===== config.mk =====
export PLATFORM = ihp-sg13g2
export DESIGN_NAME = prog_sequencer
export DESIGN_NICKNAME = d
export VERILOG_FILES = /design/src/rtl/prog_seq_pkg.sv /design/src/rtl/prog_sequencer_prog_pick.sv /design/src/rtl/prog_sequencer.sv
export SDC_FILE = /design/constraint.sdc
export NUM_CORES = 1
export LEC_CHECK = 0
export ABC_AREA = 1
export BUFFER_PORTS_ARGS = -buffer_cell sg13g2_buf_2
export CORE_ASPECT_RATIO = 0.7
export CORE_UTILIZATION = 40
export DETAILED_ROUTE_END_ITERATION = 8
export GPL_TIMING_DRIVEN = 0
export PLACE_DENSITY_LB_ADDON = 0.2
export SETUP_SLACK_MARGIN = 0.1
export SLEW_MARGIN = 20
export SYNTH_ARGS = -nofsm -noshare
export SYNTH_HDL_FRONTEND = slang
export SYNTH_SLANG_ARGS = --single-unit

===== constraint.sdc =====
create_clock -name CLK -period 1.81 [get_ports CLK]
set_input_delay 0.181 -clock CLK [delete_from_list [all_inputs] [get_ports CLK]]
set_output_delay 0.181 -clock CLK [all_outputs]
set_load 0.02 [all_outputs]

===== src/rtl/prog_seq_pkg.sv =====
// Shared definitions for the program run controller: state encoding,
// program count and the per-program end address table.
package prog_seq_pkg;

  localparam int NPROG = 5;
  localparam int IDXW  = 3;

  typedef enum logic [2:0] {
    IDLE   = 3'd0,
    SELECT = 3'd1,
    RESET  = 3'd2,
    RUN    = 3'd3,
    DRAIN  = 3'd4,
    REPORT = 3'd5,
    FIN    = 3'd6
  } state_t;

  // PC value at which each test program is considered finished.
  function automatic logic [31:0] end_addr(input logic [IDXW-1:0] idx);
    case (idx)
      3'd0:    end_addr = 32'd92;
      3'd1:    end_addr = 32'd56;
      3'd2:    end_addr = 32'd100;
      3'd3:    end_addr = 32'd148;
      3'd4:    end_addr = 32'd180;
      default: end_addr = 32'd0;
    endcase
  endfunction

endpackage


===== src/rtl/prog_sequencer_prog_pick.sv =====
// Combinational search for the lowest enabled program index at or above i_from.
module prog_pick
  import prog_seq_pkg::*;
#(
  parameter int MASK_W = NPROG
) (
  input  logic [MASK_W-1:0] i_mask,
  input  logic [IDXW-1:0]   i_from,
  output logic [IDXW-1:0]   o_idx,
  output logic              o_none
);

  // Scanning downward leaves the lowest qualifying index as the final winner.
  always_comb begin
    o_idx  = '0;
    o_none = 1'b1;
    for (int i = MASK_W - 1; i >= 0; i--) begin
      if (i_mask[i] && (i >= int'(i_from))) begin
        o_idx  = IDXW'(i);
        o_none = 1'b0;
      end
    end
  end

endmodule


===== src/rtl/prog_sequencer.sv =====
// Run controller: steps through enabled programs, holds the core in reset between
// runs, watches the PC for the end address or a timeout and reports one result each.
module prog_sequencer #(
  parameter int NPROG      = prog_seq_pkg::NPROG,
  parameter int RST_CYCLES = 2,
  parameter int TIMEOUT    = 4096
) (
  input  logic             CLK,
  input  logic             Reset,
  input  logic             start,
  input  logic             abort,
  input  logic [NPROG-1:0] prog_mask,
  input  logic [31:0]      core_pc,
  input  logic [31:0]      core_gpio,
  output logic             core_reset,
  output logic [2:0]       core_cod,
  output logic             busy,
  output logic             done,
  output logic             result_valid,
  output logic [2:0]       result_idx,
  output logic [31:0]      result_gpio,
  output logic [15:0]      result_cycles,
  output logic             result_timeout,
  output logic [2:0]       o_dbg_state
);
  import prog_seq_pkg::*;

  state_t             r_state;
  state_t             w_next;
  logic [NPROG-1:0]   r_mask;
  logic [IDXW-1:0]    r_idx;
  logic [15:0]        r_rcnt;
  logic [15:0]        r_cyc;
  logic               r_core_reset;
  logic [2:0]         r_core_cod;
  logic               r_busy;
  logic               r_done;
  logic               r_rv;
  logic [2:0]         r_res_idx;
  logic [31:0]        r_res_gpio;
  logic [15:0]        r_res_cycles;
  logic               r_res_to;
  logic [IDXW-1:0]    w_from;
  logic [IDXW-1:0]    w_pick_idx;
  logic               w_pick_none;

  // SELECT searches from the current index; REPORT asks whether anything lies above it.
  assign w_from = (r_state == REPORT) ? r_idx + 3'd1 : r_idx;

  prog_pick #(.MASK_W(NPROG)) u_pick (
    .i_mask (r_mask),
    .i_from (w_from),
    .o_idx  (w_pick_idx),
    .o_none (w_pick_none)
  );

  always_comb begin
    w_next = r_state;
    case (r_state)
      IDLE:    if (start) w_next = (prog_mask == '0) ? FIN : SELECT;
      SELECT:  w_next = w_pick_none ? FIN : RESET;
      RESET:   if (r_rcnt <= 16'd1) w_next = RUN;
      RUN: begin
        if (core_pc == end_addr(r_idx))  w_next = DRAIN;
        else if (r_cyc == 16'(TIMEOUT))  w_next = REPORT;
      end
      DRAIN:   w_next = REPORT;
      REPORT:  w_next = w_pick_none ? FIN : SELECT;
      FIN:     w_next = IDLE;
      default: w_next = IDLE;
    endcase
    if (abort && (r_state != IDLE)) w_next = IDLE;
  end

  // Output flops are loaded from the next state so they line up with the state register.
  always_ff @(posedge CLK) begin
    if (Reset) begin
      r_state      <= IDLE;
      r_mask       <= '0;
      r_idx        <= '0;
      r_rcnt       <= '0;
      r_cyc        <= '0;
      r_core_reset <= 1'b1;
      r_core_cod   <= '0;
      r_busy       <= 1'b0;
      r_done       <= 1'b0;
      r_rv         <= 1'b0;
      r_res_idx    <= '0;
      r_res_gpio   <= '0;
      r_res_cycles <= '0;
      r_res_to     <= 1'b0;
    end else begin
      r_state      <= w_next;
      r_core_reset <= !((w_next == RUN) || (w_next == DRAIN));
      r_busy       <= (w_next != IDLE);
      r_done       <= (w_next == FIN);
      r_rv         <= (w_next == REPORT);
      case (r_state)
        IDLE: begin
          if (start) begin
            r_mask <= prog_mask;
            r_idx  <= '0;
          end
        end
        SELECT: begin
          r_idx      <= w_pick_idx;
          r_core_cod <= w_pick_idx;
          r_rcnt     <= 16'(RST_CYCLES);
        end
        RESET: begin
          r_rcnt <= r_rcnt - 16'd1;
          r_cyc  <= 16'd1;
        end
        RUN:     if (w_next == RUN) r_cyc <= r_cyc + 16'd1;
        REPORT:  r_idx <= r_idx + 3'd1;
        default: ;
      endcase
      if (w_next == REPORT) begin
        r_res_idx    <= r_idx;
        r_res_gpio   <= core_gpio;
        r_res_cycles <= r_cyc;
        r_res_to     <= (r_state == RUN);
      end
    end
  end

  assign core_reset     = r_core_reset;
  assign core_cod       = r_core_cod;
  assign busy           = r_busy;
  assign done           = r_done;
  assign result_valid   = r_rv;
  assign result_idx     = r_res_idx;
  assign result_gpio    = r_res_gpio;
  assign result_cycles  = r_res_cycles;
  assign result_timeout = r_res_to;
  assign o_dbg_state    = r_state;

endmodule


==> results of run 1 <==
## routing by layer
layer	track usage (%)	routed length, microns	part of all wire [%]
Metal2	22.46	14180	53
Metal3	13.64	10460	39
Metal4	0.9455	1981	7.4
Metal5	0	0	0
## synthesized netlist by cell type (all sizes together)
library cell,number
tiehi,1
nand2b,5
nor2,70
nor4,5
nor3,12
or2,1
o21ai,72
and2,4
nand2,86
inv,98
nand3b,3
dfrbpq,102
nand3,42
nand4,4
nor2b,10
xor2,3
a22oi,5
a21oi,92
xnor2,1
a221oi,3
buf,33
## state kept, by name, summed over array words and instances, names as in the netlist, 3 cells and up
name,cells
core_cod,3
o_dbg_state,3
r_cyc,16
r_idx,3
r_mask,5
r_rcnt,16
result_cycles,16
result_gpio,32
result_idx,3
## path summary, 6_finish.rpt
check / startpoint / to / slack [ns] / cells past startpoint
worst min register to register: result_gpio[22]$_SDFFE_PP0P_ / result_gpio[22]$_SDFFE_PP0P_ / 0.28 / 2
worst max register to register: r_idx[0]$_SDFFE_PP0P_ / r_idx[2]$_SDFFE_PP0P_ / -0.48 / 27
worst min-delay path: core_gpio[18] / result_gpio[18]$_SDFFE_PP0P_ / 0.1 / 3
worst max-delay path: r_idx[0]$_SDFFE_PP0P_ / r_idx[2]$_SDFFE_PP0P_ / -0.48 / 27
## critical path, stage by stage, from the launching register on
cell,delay (ns)
dfrbpq_1,0.19
buf_8,0.09
nand2_2,0.07
nand2_2,0.05
nand3_1,0.15
buf_1,0.11
buf_1,0.06
buf_1,0.06
buf_1,0.06
buf_2,0.08
buf_2,0.08
buf_2,0.07
buf_2,0.07
buf_2,0.07
buf_1,0.08
buf_2,0.09
buf_1,0.07
buf_1,0.07
buf_1,0.07
buf_2,0.08
buf_1,0.07
buf_1,0.06
buf_1,0.08
buf_1,0.08
buf_1,0.07
nand2_1,0.04
a21oi_1,0.04
nor2_1,0.06
## cells by family after synthesis
kind of cell / after synthesis
other: 1
AOI/OAI and AO/OA: 172
xor gates and xnor gates: 4
and+or+nand+nor: 242
buffers and inverters: 131
DFF: 102
## power by group
part	internal (mW)	total [mW]	switching, mW
clock network	1.34	2.03	0.688
registers	3.64	3.82	0.173
logic	1.75	3.49	1.74
total	6.73	9.33	2.60
## through the flow
| stage | total power, mW | instances |
|---|---|---|
| after CTS | 8.719 | 1048 |
| after detailed placement | 5.882 | 918 |
| after global placement | 5.802 | 886 |
| after global routing | 9.730 | 1074 |
| after floorplan | 5.280 | 753 |
| final | 9.334 | 1074 |
## final cells by class
type / instances / area [sq um]
clock buffers: 17 / 749.3
flip-flops and latches: 102 / 5006
plain buffers: 33 / 727.6
multi-input cells: 418 / 4055
inverters: 98 / 584.2
tie cells: 102 / 740.3
clock inverters: 10 / 54.43
fillers: 1196 / 8695
repair buffers: 294 / 3201
## timing repair
item                                    in CTS  in global routing
setup buffers                              103                 26
gates resized for setup                    135                 89
pin swaps                                   34                 43
endpoints found under the setup margin      71                 84
## cell usage in the layout, fill, tap and decap left out, drive strengths merged
cell,instances
buf,344
inv,108
tiehi,102
dfrbpq,102
a21oi,92
nand2,86
o21ai,72
nor2,70
nand3,42
nor3,12
nor2b,10
nand2b,5
a22oi,5
nor4,5
nand4,4
and2,4
xor2,3
nand3b,3
a221oi,3
xnor2,1
or2,1
==> impl_metrics.json, run 1 <==
{
  "synth.avg_cell_area_sq_um": 14.82,
  "routed_via_density": 5.483,
  "die_x_microns": 220.8,
  "nNetsFinal": 1139,
  "clk_latency_ns": 0.30,
  "cts_hold_buf": 0,
  "synth_xor_area_share_pct": 0.6007,
  "synth-warning-count": 1,
  "synthesis.area_sq_um": 9665,
  "dieHeight_microns": 165.1,
  "fanout_violations": 1,
  "holdCritPathClass": "input port to register",
  "holdWs_ns": 0.09639,
  "antennaDiodeCount": 0,
  "relSlewSlack_pct": 90.68,
  "grt_pass1_vias": 5670,
  "grt_pass1_wl_microns": 37320,
  "cts_tree": "done",
  "crit_type": "register to register",
  "seq_area_frac_synth_pct": 51.70,
  "cts_root_buf": "buf_8",
  "crit_fanout": 7,
  "initialDrtViolationCount": 322,
  "slew_violations": 0,
  "fin_crit_ns": 2.292,
  "cts.sink_count": 102,
  "skew_ns": 0.007783,
  "fin_setup_tns_ns": -23.31,
  "cap_violations": 0,
  "ir_worst_vdd_v": 0.01177,
  "synth.area.top_cells": "dfrbpq_1 52%, a21oi_1 8.6%, o21ai_1 6.8%",
  "area_growth_pct": 56.41,
  "synth_seq_cells": 102,
  "synth_top_area_cell": "dfrbpq_1",
  "initial_utilization_pct": 40.59,
  "ios": 135,
  "dieArea_sq_um": 36440,
  "post-dp-hpwl_microns": 16880,
  "wl_microns": 26620,
  "placed_area_sq_um": 11840,
  "cellLeakagePower_nw": 668.4,
  "hold_viol": 0,
  "cts_inserted_buffers": 17,
  "cts.path.max_buffers": 2,
  "drt_pass1_iterations": 5,
  "core_sq_um": 23810,
  "taps": 0,
  "post-route-util_pct": 63.49,
  "fmax_mhz": 436.2,
  "wl_per_cell_microns": 24.78,
  "cellPowerDensity_nw_per_um2": 617.4,
  "synthSimpleGateAreaFrac_pct": 21.12,
  "antenna_found_initial": 0,
  "preCtsSetupSlack_ns": -0.5321,
  "drive_above_1_share_pct": 32.22,
  "crit_path_end_kind": "register",
  "grt_max_degree": 17,
  "gp_congestion": 0.4658,
  "synth_top_cell_area_share_pct": 51.70,
  "synth_compound_area_share_pct": 16.41,
  "startpoint_type": "register",
  "grt_overflow_total": 0,
  "finish.instance_area_sq_um": 15120,
  "place.port_buffers": 133,
  "synthMuxAreaShare_pct": 0,
  "htreeDepth": 4,
  "vias": 5889,
  "drc": 0,
  "setup_slack_ns": -0.4825,
  "clkSlewWorstSetupHoldPaths_ns": 0.03,
  "violations": "max-fanout violations, negative setup slack",
  "ant_nets": 0,
  "synth_comb_area_leader": "simple AND/OR/NAND/NOR gates",
  "crit_arrival_ns": 2.47,
  "rows": 34,
  "worstMarginPinSlew_ns": 0.2338,
  "period_share_pct": 126.7,
  "synth.distinct_cells": 30,
  "grt_usage_pct": 8.972,
  "crit_required_ns": 1.99,
  "rsz0062_at_grt": "yes",
  "setup_violations": 79,
  "synthCells": 652,
  "status": "complete, but fails checks"
}
(Power assumes the default switching activity.)
==> run 2, diff against run 1 <==
Settings changed: ABC_AREA 1 to unset, GPL_ROUTABILITY_DRIVEN set to 1.
==> run 2 against run 1 <==
Against the previous run:
- combinational power is 28% higher
- clock skew is 0.0022 ns lower
- largest cell class unchanged
- register-to-register slack worse by 0.02 ns
- area after synthesis is 9.5% higher
- largest power group is now combinational cells
- synthesized cell count is 5.8% lower
- critical path depth is 2 lower
- critical path type unchanged
- final cell count is 4.0% lower
- the run still ends with max-fanout violations, negative setup slack unresolved
- core utilization is 1.5 points lower
- sequential share of layout area is 1.6 points lower
- setup slack worse by 0.024 ns
==> impl_metrics.json, run 2 <==
{
  "synth_seq_cells": 102,
  "cts.sink_count": 102,
  "taps": 0,
  "cts_inserted_buffers": 17,
  "rsz0062_at_grt": "yes",
  "htreeDepth": 4,
  "final_cell_mix": "151 x buf_2, 127 x buf_1, 102 x tiehi, 96 x dfrbpq_1, 70 x and2_1",
  "grt_pass1_vias": 5936,
  "yosysMostFrequentCell": "dfrbpq_1",
  "fill_cells": 1248,
  "cap_violations": 0,
  "dieHeight_microns": 171.1,
  "area_growth_pct": 50.32,
  "rows": 35,
  "clkSlewWorstSetupHoldPaths_ns": 0.03,
  "grt_max_degree": 17,
  "gp_congestion": 0.5715,
  "relSlewSlack_pct": 86.89,
  "synth_top_area_cell": "dfrbpq_1",
  "ir_worst_vdd_v": 0.01141,
  "cts.path.max_buffers": 2,
  "grt_usage_pct": 8.939,
  "dieArea_sq_um": 39260,
  "holdWs_ns": 0.04128,
  "initialDrtViolationCount": 558,
  "grt_overflow_total": 0,
  "violations": "max-fanout violations, negative setup slack",
  "place.port_buffers": 134,
  "setup_slack_ns": -0.5068,
  "cellLeakagePower_nw": 758.6,
  "cts_root_buf": "buf_8",
  "crit_slowest_cell": "nand4_1",
  "antenna_found_initial": 0,
  "wl_per_cell_microns": 26.16,
  "synth_ff_type": "dfrbpq_1",
  "routed_via_density": 5.644,
  "drt_pass1_iterations": 5,
  "cp_common_cell": "buf_1",
  "hold_viol": 0,
  "initial_utilization_pct": 41.27,
  "p_total_mw": 10.24,
  "final_common_cell": "buf_2",
  "largest_reg_flops": 32,
  "slowest_delay_ns": 0.20,
  "core_sq_um": 25660,
  "grt_pass1_wl_microns": 40310,
  "vias": 5819,
  "synthesis.area_sq_um": 10590,
  "fin_crit_ns": 2.317,
  "slew_violations": 0,
  "holdCritPathClass": "input port to register",
  "fin_setup_tns_ns": -32.93,
  "antennaDiodeCount": 0,
  "die_x_microns": 229.5,
  "seq_area_frac_synth_pct": 47.20,
  "drc": 0,
  "skew_ns": 0.005573,
  "synth-warning-count": 1,
  "ant_nets": 0,
  "post-route-util_pct": 62.03,
  "period_share_pct": 128.0,
  "synth.area.top_cells": "dfrbpq_1 47%, mux2_1 11%, and2_1 6.1%",
  "synth_top_cells_by_count": "102 x dfrbpq_1, 71 x and2_1, 65 x mux2_1",
  "nNetsFinal": 1096,
  "crit_type": "register to register",
  "synth.distinct_cells": 37,
  "drive_above_1_share_pct": 27.74,
  "cts_tree": "done",
  "crit_arrival_ns": 2.50,
  "ios": 135,
  "synthCells": 614,
  "worstMarginPinSlew_ns": 0.3288,
  "synth.avg_cell_area_sq_um": 17.24,
  "setup_violations": 77,
  "crit_path_end_kind": "register",
  "synth_top_cell_area_share_pct": 47.20,
  "cts_hold_buf": 0,
  "cellPowerDensity_nw_per_um2": 643.7,
  "post-dp-hpwl_microns": 18960,
  "clk_latency_ns": 0.30,
  "startpoint_type": "register",
  "wl_microns": 26970,
  "fmax_mhz": 431.6,
  "fanout_violations": 1,
  "crit_fanout": 5,
  "crit_required_ns": 1.99,
  "status": "complete, but fails checks"
}
-- run 2: changes by cell type in the layout (fill, tap and decap cells not counted), sizes merged, moves of 7 or more --
cell / change
a21oi: -51
inv: -79
mux2: +65
nand2: -38
nor4: +19
and2: +67
or2: +23
nand3: -20
o21ai: -40
a22oi: +7
nor3: +8
buf: +12
nor2: -39
-- run 2: repair_timing --
action / 4_1_cts / 5_1_grt
setup buffers: 101 / 20
pin swaps: 55 / 34
gates resized for setup: 124 / 41
setup endpoints to repair: 85 / 89
endpoints found under the hold margin: 0 / 0
-- run 2: path summary, 6_finish.rpt --
check / start / to / slack, ns / cells after the start
hold / removal: Reset / o_dbg_state[2]$_SDFF_PP0_ / 0.04 / 2
setup reg to reg: r_idx[0]$_SDFFE_PP0P_ / done$_SDFF_PP0_ / -0.51 / 25
hold reg to reg: core_cod[0]$_SDFFE_PP0P_ / core_cod[0]$_SDFFE_PP0P_ / 0.30 / 2
setup / recovery: r_idx[0]$_SDFFE_PP0P_ / done$_SDFF_PP0_ / -0.51 / 25
-- run 2: area by class of cell --
cell class / count / area, sq um / area share (%)
Timing Repair Buffer: 289 / 3455 / 21.71
Clock buffer: 17 / 749.3 / 4.709
Inverter: 19 / 108.9 / 0.6841
Multi-Input combinational cell: 442 / 4950 / 31.10
Buffer: 50 / 849.1 / 5.336
Sequential cell: 102 / 5008 / 31.47
Clock inverter: 10 / 54.43 / 0.3420
Tie cell: 102 / 740.3 / 4.652
-- run 2: kinds of logic after synthesis --
kind of cell | count (synthesis) | synth area share [%]
compound gates | 93 | 8.582
xor+xnor | 2 | 0.2742
buf+inv | 69 | 7.884
flops | 102 | 47.20
mux | 65 | 11.14
other cells | 1 | 0.06855
simple gates | 282 | 24.85
-- run 2: metrics by stage --
stage / cell area (sq um) / setup slack, ns / cells
floorplan: 11330 / 0.08877 / 715
global placement: 12550 / -0.2659 / 849
detailed placement: 12800 / -0.6697 / 883
CTS: 15470 / -0.3134 / 1011
global route: 15910 / -0.6334 / 1031
finish: 15910 / -0.5068 / 1031
-- run 2: power breakdown --
part	internal (mW)	switching [mW]	total [mW]
combinational	2.65	1.82	4.46
sequential	3.59	0.173	3.76
clock	1.34	0.680	2.02
total	7.57	2.67	10.2
-- run 2: critical path: cells and delay by family (launching register included) --
family / cells / cell delay (ns)
and+or+nand+nor: 5 / 0.43
DFF: 1 / 0.19
buffers and inverters: 18 / 1.34
AOI/OAI and AO/OA: 2 / 0.24
-- run 2: per-layer routing --
layer	up-vias	wire length (microns)	track usage [%]
Metal5	-	94	0
Metal4	11	1673	0.4387
Metal3	281	11860	14.71
Metal2	2597	13340	21.33
Metal1	2930	-	-
==> run 3, diff against run 2 <==
Settings changed: REMOVE_ABC_BUFFERS set to 1.
==> run 3 against run 2 <==
Against the previous run:
- the flow still finishes with violations (max-fanout violations, negative setup slack)
- maximum frequency is 4.1% lower
- sequential share of layout area is 2.8 points higher
- final cell count is 5.5% lower
- combinational power is 21% lower
- first-iteration DRC count is 25% lower
- clock skew is 0.0018 ns lower
- die area stayed put
- non-clock buffer count is 57 lower
- clock power hardly changed
- core utilization is 5.2 points lower
==> impl_metrics.json, run 3 (same netlist as run 2, synthesis figures left out) <==
{
  "holdCritPathClass": "input port to register",
  "slew_violations": 0,
  "fill_cells": 1357,
  "fin_crit_ns": 2.416,
  "crit_required_ns": 1.98,
  "cellLeakagePower_nw": 800.3,
  "cts_root_buf": "buf_8",
  "grt_util_metal4_pct": 0.1237,
  "drt_pass1_iterations": 5,
  "nNetsFinal": 1039,
  "cellPowerDensity_nw_per_um2": 638.8,
  "drc": 0,
  "core_sq_um": 25660,
  "cap_violations": 0,
  "clkSlewWorstSetupHoldPaths_ns": 0.03,
  "period_share_pct": 133.5,
  "routed_via_density": 5.562,
  "regArea_sq_um": 4999,
  "grt_pass1_vias": 5454,
  "antenna_found_initial": 0,
  "die_x_microns": 229.5,
  "skew_ns": 0.003802,
  "grt_max_degree": 17,
  "final_cell_mix": "149 x buf_2, 102 x tiehi, 101 x dfrbpq_1, 99 x buf_1, 71 x and2_1",
  "fmax_mhz": 414.0,
  "gr-usage-metal3_pct": 12.60,
  "rr_startpoint": "r_idx[1]$_SDFFE_PP0P_",
  "crit_arrival_ns": 2.59,
  "clk_latency_ns": 0.30,
  "vias": 5417,
  "post-dp-hpwl_microns": 17920,
  "p_total_mw": 9.316,
  "placed_area_sq_um": 12220,
  "grt_busiest_layer": "Metal2",
  "violations": "max-fanout violations, negative setup slack",
  "cts_hold_buf": 0,
  "cts_inserted_buffers": 17,
  "holdWs_ns": 0.1452,
  "crit_start": "r_idx[1]$_SDFFE_PP0P_",
  "crit_fanout": 8,
  "crit_path_end_kind": "register",
  "multi_input_area_sq_um": 4921,
  "drive_above_1_share_pct": 24.74,
  "cts.path.max_buffers": 2,
  "rsz0062_at_grt": "yes",
  "ios": 135,
  "final_common_cell": "buf_2",
  "largest_reg_flops": 32,
  "ir_worst_vdd_v": 0.01166,
  "dieArea_sq_um": 39260,
  "initialDrtViolationCount": 421,
  "grt_pass1_wl_microns": 37240,
  "setup_slack_ns": -0.6055,
  "rows": 35,
  "initial_utilization_pct": 41.27,
  "wl_microns": 24590,
  "cts_tree": "done",
  "cts.sink_count": 102,
  "gp_congestion": 0.5019,
  "startpoint_type": "register",
  "grt_overflow_total": 0,
  "place.port_buffers": 134,
  "area_growth_pct": 37.75,
  "status": "complete, but fails checks",
  "finish.instance_area_sq_um": 14580,
  "htreeDepth": 4,
  "worstMarginPinSlew_ns": 0.2811,
  "grt_usage_pct": 8.153,
  "crit_type": "register to register",
  "ant_nets": 0,
  "antennaDiodeCount": 0,
  "worstHoldStart": "core_gpio[23]",
  "dieHeight_microns": 171.1,
  "relSlewSlack_pct": 88.79,
  "use_metal2_pct": 20.76,
  "wl_per_cell_microns": 25.25,
  "setup_violations": 72,
  "fanout_violations": 1,
  "taps": 0,
  "hold_viol": 0
}
[run 3: cell count changes in the layout (fill, tap and decap cells not counted), sizes merged]
cell / delta
buf: -57
[run 3: power breakdown]
part / switching, mW / internal [mW]
Sequential: 0.158 / 3.58
Clock: 0.691 / 1.34
Combinational: 1.61 / 1.93
Total: 2.46 / 6.86
[run 3: area by class of cell]
type                       count  area share (%)
multi-input combinational    442           33.74
sequential                   102           34.27
clock buffer                  17           5.138
tie                          102           5.076
clock inverter                10          0.3732
timing repair buffer         282           20.64
inverter                      19          0.7589
[run 3: worst paths after layout]
| check | slack [ns] | cells after the start | end |
|---|---|---|---|
| worst min register to register | 0.30 | 2 | core_cod[1]$_SDFFE_PP0P_ |
| worst min-delay path | 0.15 | 3 | result_gpio[23]$_SDFFE_PP0P_ |
| worst max-delay path | -0.61 | 21 | r_cyc[8]$_SDFFE_PP0P_ |
| worst max register to register | -0.61 | 21 | r_cyc[8]$_SDFFE_PP0P_ |
[run 3: routing by layer]
layer   share of wire [%]  wire length [microns]  vias up
Metal5              0.073                     18        -
Metal4                4.7                   1151        5
Metal3                 41                  10190      200
Metal2                 54                  13240     2395
Metal1                  -                      -     2817
[run 3: worst max-delay path, cell delays in order, from the launching register on]
cell      delay [ns]
dfrbpq_1        0.18
buf_8           0.08
buf_8           0.08
a221oi_1        0.12
and4_1          0.19
nand4_1         0.17
or2_1           0.16
a221oi_1        0.20
buf_1           0.13
buf_1           0.07
buf_1           0.07
buf_1           0.07
buf_1           0.06
buf_1           0.07
buf_1           0.07
buf_1           0.07
buf_1           0.08
buf_1           0.07
buf_2           0.08
nor4_2          0.05
mux2_1          0.15
a21oi_2         0.07
[run 3: timing repair]
| action | in CTS | in global routing |
|---|---|---|
| resized for setup | 103 | 33 |
| pin swaps | 34 | 34 |
| endpoints found under the setup margin | 79 | 80 |
| setup buffers | 68 | 23 |
[run 3: through the flow]
stage               util [%]  setup TNS [ns]  setup slack, ns  instances
floorplan                  -         -117.88           -2.097        665
global placement       46.01         -197.36           -3.340        799
detailed placement     47.62          -79.46           -1.602        856
CTS                    55.33          -22.00          -0.4468        951
global route           56.85          -35.73          -0.7536        974
finish                 56.85          -26.63          -0.6055        974
